==> src/rtl/core_ifq.sv <==
// core_ifq: instruction fetch queue between fetch and decode.
// Buffers up to DEPTH {pc, instr} pairs, presents them in order to decode
// over valid/ready, halts fetch early enough that the queue never overflows,
// and discards buffered and in-flight words on a pipeline redirect.
module core_ifq #(
  parameter int unsigned DEPTH = 4,
  parameter int unsigned SKID  = 1
) (
  input  logic        clk,
  input  logic        rst,
  input  logic [31:0] if_pc,
  input  logic [31:0] if_instr,
  input  logic        if_busy,
  output logic        if_halt,
  input  logic        flush,
  output logic        id_valid,
  output logic [31:0] id_pc,
  output logic [31:0] id_instr,
  input  logic        id_ready,
  output logic        ovf
);

  localparam int unsigned     PW         = $clog2(DEPTH);
  localparam logic [PW:0]     LP_FULL    = (PW+1)'(DEPTH);
  localparam logic [PW:0]     LP_HALT_AT = (PW+1)'(DEPTH - SKID);
  localparam logic [PW:0]     LP_CNT_ONE = (PW+1)'(1);
  localparam logic [PW-1:0]   LP_PTR_ONE = PW'(1);

  logic [31:0]   r_pc    [DEPTH];
  logic [31:0]   r_instr [DEPTH];
  logic [PW-1:0] r_wptr;
  logic [PW-1:0] r_rptr;
  logic [PW:0]   r_count;
  logic          r_drop;
  logic          r_ovf;

  logic w_push;
  logic w_pop;
  logic w_full;
  logic w_wr;

  // Handshake qualification; a push into a full queue is only taken when
  // the head leaves in the same cycle, otherwise the word is lost.
  always_comb begin
    w_push = !if_busy && !flush && !r_drop;
    w_pop  = (r_count != '0) && id_ready && !flush;
    w_full = (r_count == LP_FULL);
    w_wr   = w_push && (!w_full || w_pop);
  end

  // Entry storage; cleared on reset so the head reads as zero.
  always_ff @(posedge clk) begin
    if (!rst) begin
      for (int unsigned i = 0; i < DEPTH; i++) begin
        r_pc[i]    <= '0;
        r_instr[i] <= '0;
      end
    end else if (w_wr) begin
      r_pc[r_wptr]    <= if_pc;
      r_instr[r_wptr] <= if_instr;
    end
  end

  // Pointers, occupancy, post-redirect drop and sticky overflow.
  always_ff @(posedge clk) begin
    if (!rst) begin
      r_wptr  <= '0;
      r_rptr  <= '0;
      r_count <= '0;
      r_drop  <= 1'b0;
      r_ovf   <= 1'b0;
    end else if (flush) begin
      r_wptr  <= '0;
      r_rptr  <= '0;
      r_count <= '0;
      r_drop  <= 1'b1;
    end else begin
      r_drop <= 1'b0;
      if (w_wr)  r_wptr <= r_wptr + LP_PTR_ONE;
      if (w_pop) r_rptr <= r_rptr + LP_PTR_ONE;
      case ({w_wr, w_pop})
        2'b10:   r_count <= r_count + LP_CNT_ONE;
        2'b01:   r_count <= r_count - LP_CNT_ONE;
        default: r_count <= r_count;
      endcase
      if (w_push && w_full && !w_pop) r_ovf <= 1'b1;
    end
  end

  assign id_valid = (r_count != '0);
  assign id_pc    = r_pc[r_rptr];
  assign id_instr = r_instr[r_rptr];
  assign if_halt  = (r_count >= LP_HALT_AT) || flush;
  assign ovf      = r_ovf;

endmodule

==> config.mk <==
export PLATFORM = ihp-sg13g2
export DESIGN_NAME = core_ifq
export DESIGN_NICKNAME = d
export VERILOG_FILES = /design/src/rtl/core_ifq.sv
export SDC_FILE = /design/constraint.sdc
export NUM_CORES = 1
export LEC_CHECK = 0
export BUFFER_PORTS_ARGS = -buffer_cell sg13g2_buf_2
export CAP_MARGIN = 20
export CORE_MARGIN = 17
export CORE_UTILIZATION = 25
export CTS_CLUSTER_DIAMETER = 100
export DETAILED_ROUTE_END_ITERATION = 8
export PLACE_DENSITY_LB_ADDON = 0.08
export SLEW_MARGIN = 20
export SYNTH_ARGS = -nofsm -noshare
export SYNTH_HDL_FRONTEND = slang
export SYNTH_SLANG_ARGS = --single-unit
export TNS_END_PERCENT = 20
==> constraint.sdc <==
create_clock -name clk -period 2.2 [get_ports clk]
set_clock_uncertainty 0.2 [all_clocks]
set_input_delay 0.55 -clock clk [delete_from_list [all_inputs] [get_ports clk]]
set_output_delay 0.55 -clock clk [all_outputs]
set_load 0.01 [all_outputs]
==> results of run 1 <==
how the worst max path moves through the flow:
stage | start | endpoint | slack, ns
final | flop | id_pc[15] | 0.14
after global routing | flop | id_instr[30] | -0.0009
after CTS | flop | id_instr[10] | 0.02
after detailed placement | flush | r_instr[1][24] | 0.08
after global placement | flush | r_instr[1][16] | 0.10
after floorplan | flush | r_instr[2][0] | 0.36
Yosys cell counts:
cell type / count / area, um^2
sg13g2_buf_8: 9 / 212
sg13g2_a21o_1: 3 / 38.1
sg13g2_a21oi_1: 4 / 36.3
sg13g2_and4_2: 1 / 16.3
sg13g2_and3_1: 1 / 12.7
sg13g2_tiehi: 1 / 7.26
sg13g2_nand3_1: 3 / 27.2
sg13g2_mux2_1: 130 / 2360
sg13g2_nand2b_1: 2 / 18.1
sg13g2_nor4_2: 1 / 21.8
sg13g2_and2_1: 130 / 1180
sg13g2_buf_1: 56 / 406
sg13g2_nor2_1: 11 / 79.8
sg13g2_xor2_1: 2 / 29.0
sg13g2_o21ai_1: 129 / 1170
sg13g2_buf_4: 5 / 72.6
sg13g2_dfrbpq_1: 267 / 13100
sg13g2_inv_1: 133 / 724
sg13g2_or3_1: 3 / 38.1
sg13g2_nor2b_1: 2 / 18.1
sg13g2_mux4_1: 64 / 2440
sg13g2_buf_2: 28 / 254
sg13g2_nor3_1: 1 / 9.07
sg13g2_nand4_1: 128 / 1390
sg13g2_nand2_1: 2 / 14.5
sg13g2_buf_16: 7 / 318
sg13g2_a221oi_1: 1 / 14.5
sg13g2_nor4_1: 4 / 43.5
sg13g2_xnor2_1: 1 / 14.5
sg13g2_a21oi_2: 1 / 14.5
power groups by stage:
stage / Sequential, mW / Combinational, mW / Clock [mW]
after floorplan: 6.73 / 0.297 / 0
after CTS: 6.68 / 0.534 / 5.22
after global routing: 6.68 / 0.587 / 5.42
final: 6.68 / 0.522 / 5.13
after global placement: 6.74 / 0.534 / 0
after detailed placement: 6.74 / 0.531 / 0
registers in the layout (all words and copies together) (netlist names), named ones only:
name,count
r_count,3
r_instr,128
r_rptr,2
r_wptr,2
r_drop,1
r_pc,128
ovf,1
layout make-up:
| class | count | area [um^2] | area share |
|---|---|---|---|
| Sequential cell | 267 | 13100 | 0.437 |
| Clock buffer | 53 | 2380 | 0.0797 |
| Timing Repair Buffer | 303 | 2780 | 0.0931 |
| Inverter | 133 | 724 | 0.0242 |
| Tie cell | 267 | 1940 | 0.0648 |
| Multi-Input combinational cell | 624 | 8990 | 0.301 |
| Clock inverter | 2 | 10.9 | 0.000364 |
routing by layer:
layer / vias up / share of wire / global-route usage
Metal1: 5032 / - / -
Metal4: 0 / 0.0021 / 0
Metal2: 4181 / 0.51 / 0.134
Metal3: 20 / 0.49 / 0.107
Metal5: - / 0 / 0
worst reg2reg max path: cells and delay by family (launching register included):
| family | cells | stage delay, ns |
|---|---|---|
| AOI/OAI and AO/OA | 1 | 0.07 |
| buffers and inverters | 3 | 0.58 |
| DFF | 1 | 0.23 |
| and+or+nand+nor | 2 | 0.56 |
cells by family (layout without fill, tap and decap cells):
kind of cell           count (synthesis)  count (layout)  share of synthesized area
AO/OA/AOI/OAI                        138             138                     0.0529
XOR/XNOR                               3               3                    0.00181
buffers and inverters                238             491                     0.0826
flip-flops                           267             267                      0.544
multiplexers                         194             194                      0.199
other                                  1             267                   0.000302
AND/OR/NAND/NOR                      289             289                      0.119
timing repair:
item | 4_1_cts | 5_1_grt
setup endpoints to repair | 6 | 11
cloned | 0 | 0
setup buffers | 0 | 0
gates resized for setup | 1 | 3
==> flow_summary.json, run 1 <==
{
  "p_per_area_nw_per_um2": 412,
  "drt_iter0_markers": 367,
  "tapcell.inserted": 0,
  "route.final.wire_length_um": 54100,
  "hold_class": "reg -> reg",
  "clkSinkCount": 267,
  "metal2_wire_length_um": 27500,
  "h-tree-depth": 3,
  "fill_cells": 6209,
  "postCtsHoldBufs": 0,
  "dp_cells": 1594,
  "setup-violations-final": 0,
  "design.final.nets": 1710,
  "design_power_total_mw": 12.3,
  "rrSetupSlack_ns": 0.44,
  "first_pass_grt_wire_length_um": 79700,
  "tritoncts": "built",
  "hold_ep": "ovf",
  "power.share.clock": 0.416,
  "stages_on_the_worst_setup_path": 5,
  "min_from": "ovf",
  "critPathBufInv": 4,
  "switching_share": 0.161,
  "globalRoute.totalOverflow": 0,
  "r2r_end": "r_pc[1][5]",
  "worst_slew_margin_rel": 0.806,
  "synth_area_um2": 24100,
  "power_leakage_nw": 4200,
  "combPwrFrac": 0.042,
  "max_freq_ghz": 0.485,
  "cts-buffers-inserted": 45,
  "dr_total_vias": 9233,
  "tns_ns": 0,
  "clkSlewWorstSetupHoldPaths_ns": 0.03,
  "metal4_wirelength_um": 112,
  "syn-mean-instance-area_um2": 21.3,
  "fin_area_um2": 29900,
  "seq_power_share": 0.542,
  "final.hold.worst_slack_ns": 0.0942,
  "p_int_mw": 10.3,
  "cp.arrival_ns": 1.31,
  "design.die.area_um2": 118000,
  "final_cell_count_without_fillers": 1649,
  "core_region_area_um2": 94800,
  "share_of_layout_cells_above_drive_strength_1": 0.149,
  "finalWorstPathRequiredPeriod_ns": 2.06,
  "overall_track_demand_over_capacity_in_global_routing": 0.0598,
  "die-width_um": 344,
  "cts_max_path_buffers": 3,
  "r2r-start": "r_wptr[0]",
  "period_share": 0.937,
  "p_sw_mw": 1.99,
  "irDropWorstVdd_mv": 11.2,
  "grt_pass1_vias": 10400,
  "initial_utilization": 0.254,
  "ctsRootBufferMaster": "sg13g2_buf_16",
  "diodes": 0,
  "timing_worst_setup_path_type": "reg -> out",
  "timing.final.max_slew_violations": 0,
  "finish.utilization": 0.315,
  "routed_wire_length_per_instance_um": 32.8,
  "status": "finished, final reports clean",
  "final_wtd_congestion": 0.480,
  "residual_antenna_violating_net_count_after_detailed_routing": 0,
  "tightest_slew_ns": 0.487,
  "io_buffers": 135,
  "required_time_of_the_critical_path_ns": 1.45,
  "drt_pre_antenna_iters": 4,
  "final.setup.worst_slack_ns": 0.138,
  "fanout_violations": 0,
  "synthDistinctLibCells": 30,
  "startpoint_type": "flop",
  "critPathSlowestCell": "sg13g2_mux4_1",
  "grt_setup_unrepaired": "true",
  "worst_path_dominant_cell_family": "buffers and inverters",
  "layout_common_cells": "267 x sg13g2_dfrbpq_1, 267 x sg13g2_tiehi, 166 x sg13g2_buf_2",
  "routed_via_density": 5.60,
  "ios": 136,
  "syn_inst": 1130,
  "area_growth_pct": 24.3,
  "initial_antenna_violation_count": 0,
  "max_cap_viol_count": 0,
  "synth.yosys.seq_area_share": 0.544,
  "count_of_state_elements_after_synthesis": 267,
  "yosysWarningCount": 1,
  "wl_metal3_um": 26500,
  "dp_slack_ns": 0.0768,
  "crit_path_max_incr_delay_ns": 0.28,
  "drcViolationCount": 0,
  "placed_cell_area_um2": 27500,
  "timing.critical_path.fanout_max": 8,
  "crit_path_cell_trace": "buf_8 -> buf_1 -> buf_1 -> mux4_1 -> buf_2",
  "hpwl_um": 40500,
  "r2r_cells": 6,
  "timing.hold.worst_path_depth": 2,
  "critPathMostFrequentCell": "sg13g2_buf_1",
  "die_y_um": 344,
  "core.rowCount": 81,
  "clk_latency_ns": 0.28,
  "endpoint_kind": "primary output",
  "report.final.hold_viol_count": 0,
  "grt_start_max_net_pins": 9
}
No activity file was read; power rests on OpenSTA's default activity.
==> run 2, diff against run 1 <==
ABC_AREA = 1   (was unset)
PLACE_DENSITY = 0.42   (was unset)
PLACE_DENSITY_LB_ADDON = unset   (was 0.08)
SETUP_SLACK_MARGIN = 0.15   (was unset)
==> run 2 against run 1 <==
Compared with the run above: maximum frequency grew 5.6%; clock-buffer cell count shrank 2; cell count grew 24%; global-route usage grew 0.080 points; non-clock buffer count shrank 5; largest cell class unchanged.
==> flow_summary.json, run 2 <==
{
  "die_y_um": 339,
  "synth.area.mux_share": 0,
  "fanout_violations": 0,
  "report.final.hold_viol_count": 0,
  "netlist_top_cells_count": "397 x sg13g2_nand2_1, 267 x sg13g2_dfrbpq_1, 267 x sg13g2_inv_1",
  "final_wtd_congestion": 0.494,
  "tapcell.inserted": 0,
  "design_power_total_mw": 12.1,
  "synth_comb_area_leader": "compound AO/OA/AOI/OAI gates",
  "required_time_of_the_critical_path_ns": 1.45,
  "cts-buffers-inserted": 44,
  "synth.yosys.seq_area_share": 0.562,
  "tightest_slew_ns": 0.223,
  "grt_pass1_vias": 11400,
  "cp.arrival_ns": 1.20,
  "timing.critical_path.fanout_max": 6,
  "clkSlewWorstSetupHoldPaths_ns": 0.02,
  "core_region_area_um2": 92200,
  "design.final.nets": 2104,
  "syn_inst": 1525,
  "dp_slack_ns": 0.122,
  "overall_track_demand_over_capacity_in_global_routing": 0.0607,
  "share_of_layout_cells_above_drive_strength_1": 0.152,
  "hpwl_um": 40900,
  "tritoncts": "built",
  "dp_cells": 1986,
  "clkSinkCount": 267,
  "period_share": 0.888,
  "initial_utilization": 0.253,
  "max_cap_viol_count": 0,
  "grt_setup_unrepaired": "true",
  "post-synth-top-area-fraction": 0.562,
  "endpoint_kind": "primary output",
  "design.die.area_um2": 115000,
  "max_freq_ghz": 0.512,
  "power_leakage_nw": 4030,
  "globalRoute.totalOverflow": 0,
  "routed_via_density": 5.10,
  "status": "finished, final reports clean",
  "layout_common_cells": "397 x sg13g2_nand2_1, 267 x sg13g2_tiehi, 266 x sg13g2_inv_1",
  "final_cell_count_without_fillers": 2042,
  "p_per_area_nw_per_um2": 409,
  "clk_latency_ns": 0.28,
  "placed_cell_area_um2": 26800,
  "grt_use_metal4": 0,
  "tns_ns": 0,
  "timing_worst_setup_path_type": "reg -> out",
  "ios": 136,
  "setup-violations-final": 0,
  "synthDistinctLibCells": 24,
  "post-synth-top-area-cell": "sg13g2_dfrbpq_1",
  "fraction_of_the_mapped_netlist_area_in_simple_logic_gates": 0.136,
  "grt-busiest-layer": "Metal2",
  "residual_antenna_violating_net_count_after_detailed_routing": 0,
  "startpoint_type": "flop",
  "drt_iter0_markers": 381,
  "largest_registers": "r_instr x128, r_pc x128, r_count x3",
  "final.setup.worst_slack_ns": 0.247,
  "diodes": 0,
  "syn-mean-instance-area_um2": 15.3,
  "initial_antenna_violation_count": 0,
  "io_buffers": 135,
  "routed_wire_length_per_instance_um": 26.0,
  "gr-usage-metal3": 0.110,
  "grt_start_max_net_pins": 9,
  "most_common_cell_after_layout_fill_and_taps_aside": "sg13g2_nand2_1",
  "yosysWarningCount": 1,
  "h-tree-depth": 3,
  "synthesized_area_fraction_occupied_by_xor_and_xnor_cells": 0.00125,
  "core.rowCount": 80,
  "route.final.wire_length_um": 53000,
  "synth-compound-area-share": 0.185,
  "drt_pre_antenna_iters": 4,
  "count_of_state_elements_after_synthesis": 267,
  "post-synth-top-count-cell": "sg13g2_nand2_1",
  "grt.metal2_usage": 0.134,
  "area_contributors_post_synth": "sg13g2_dfrbpq_1 56%, sg13g2_nand2_1 12%, sg13g2_o21ai_1 10%",
  "worst_slew_margin_rel": 0.911,
  "first_pass_grt_wire_length_um": 80700,
  "cts_max_path_buffers": 3,
  "yosys_most_used_dff": "sg13g2_dfrbpq_1",
  "dr_total_vias": 10400,
  "drcViolationCount": 0,
  "ctsRootBufferMaster": "sg13g2_buf_16",
  "die-width_um": 339,
  "finalWorstPathRequiredPeriod_ns": 1.95,
  "fin_area_um2": 29700,
  "irDropWorstVdd_mv": 13.5,
  "timing.final.max_slew_violations": 0,
  "area_growth_pct": 27.4,
  "synth_area_um2": 23300,
  "hold_class": "reg -> reg"
}
-- run 2: cell types whose count changed after synthesis, sizes merged, moves of 64 or more --
| cell | before | now |
|---|---|---|
| a22oi | 0 | 64 |
| mux4 | 64 | 0 |
| and2 | 130 | 0 |
| o21ai | 129 | 259 |
| a21oi | 5 | 135 |
| nand4 | 128 | 0 |
| inv | 133 | 268 |
| mux2 | 130 | 0 |
| nand2 | 2 | 398 |
-- run 2: path summary, 6_finish.rpt --
path                    from           to  slack [ns]  cells after the start
hold reg to reg          ovf          ovf        0.08                      2
hold / removal           ovf          ovf        0.08                      2
setup / recovery        flop     id_pc[1]        0.25                      6
setup reg to reg  r_count[0]  r_pc[3][14]        0.63                      9
-- run 2: kinds of logic after synthesis --
| kind of cell | Yosys count |
|---|---|
| AOI/OAI and AO/OA | 461 |
| and+or+nand+nor | 426 |
| other | 1 |
| xor gates and xnor gates | 2 |
| buffers and inverters | 368 |
| DFF | 267 |
-- run 2: where the power goes --
| group | total, mW | switching, mW | internal, mW |
|---|---|---|---|
| logic | 0.446 | 0.292 | 0.154 |
| registers | 6.69 | 0.0225 | 6.67 |
| clock network | 4.99 | 1.61 | 3.37 |
| total | 12.1 | 1.93 | 10.2 |
-- run 2: layout make-up --
type                    count  area, um^2
clock buffers              51        2310
tie cells                 267        1940
clock inverters             2        12.7
fillers                  6203       62500
repair buffers            298        3290
flip-flops and latches    267       13100
inverters                 268        1470
multi-input cells         889        7550
-- run 2: stage by stage --
step	hold slack, ns	utilization
2_1_floorplan	0.0724	-
3_3_place_gp	0.0870	0.291
3_5_place_dp	0.0849	0.291
4_1_cts	0.0869	0.319
5_1_grt	0.0957	0.322
6_report	0.0811	0.322
-- run 2: metal layers --
metal	wire length (um)	vias up	part of all wire
Metal4	549	0	0.010
Metal2	26400	4536	0.50
Metal1	-	5815	-
Metal5	0	-	0
Metal3	26100	56	0.49
-- run 2: critical path, cell delays in order (launching register included) --
cell             delay (ns)
sg13g2_dfrbpq_2        0.27
sg13g2_buf_8           0.13
sg13g2_buf_4           0.11
sg13g2_buf_8           0.08
sg13g2_a21oi_1         0.09
sg13g2_a22oi_1         0.11
sg13g2_buf_2           0.12
-- run 2: what timing repair did --
item	4_1_cts	5_1_grt
pin swaps	7	11
hold buffers	0	0
endpoints found under the setup margin	64	64
resized for setup	53	43
setup buffers	1	2
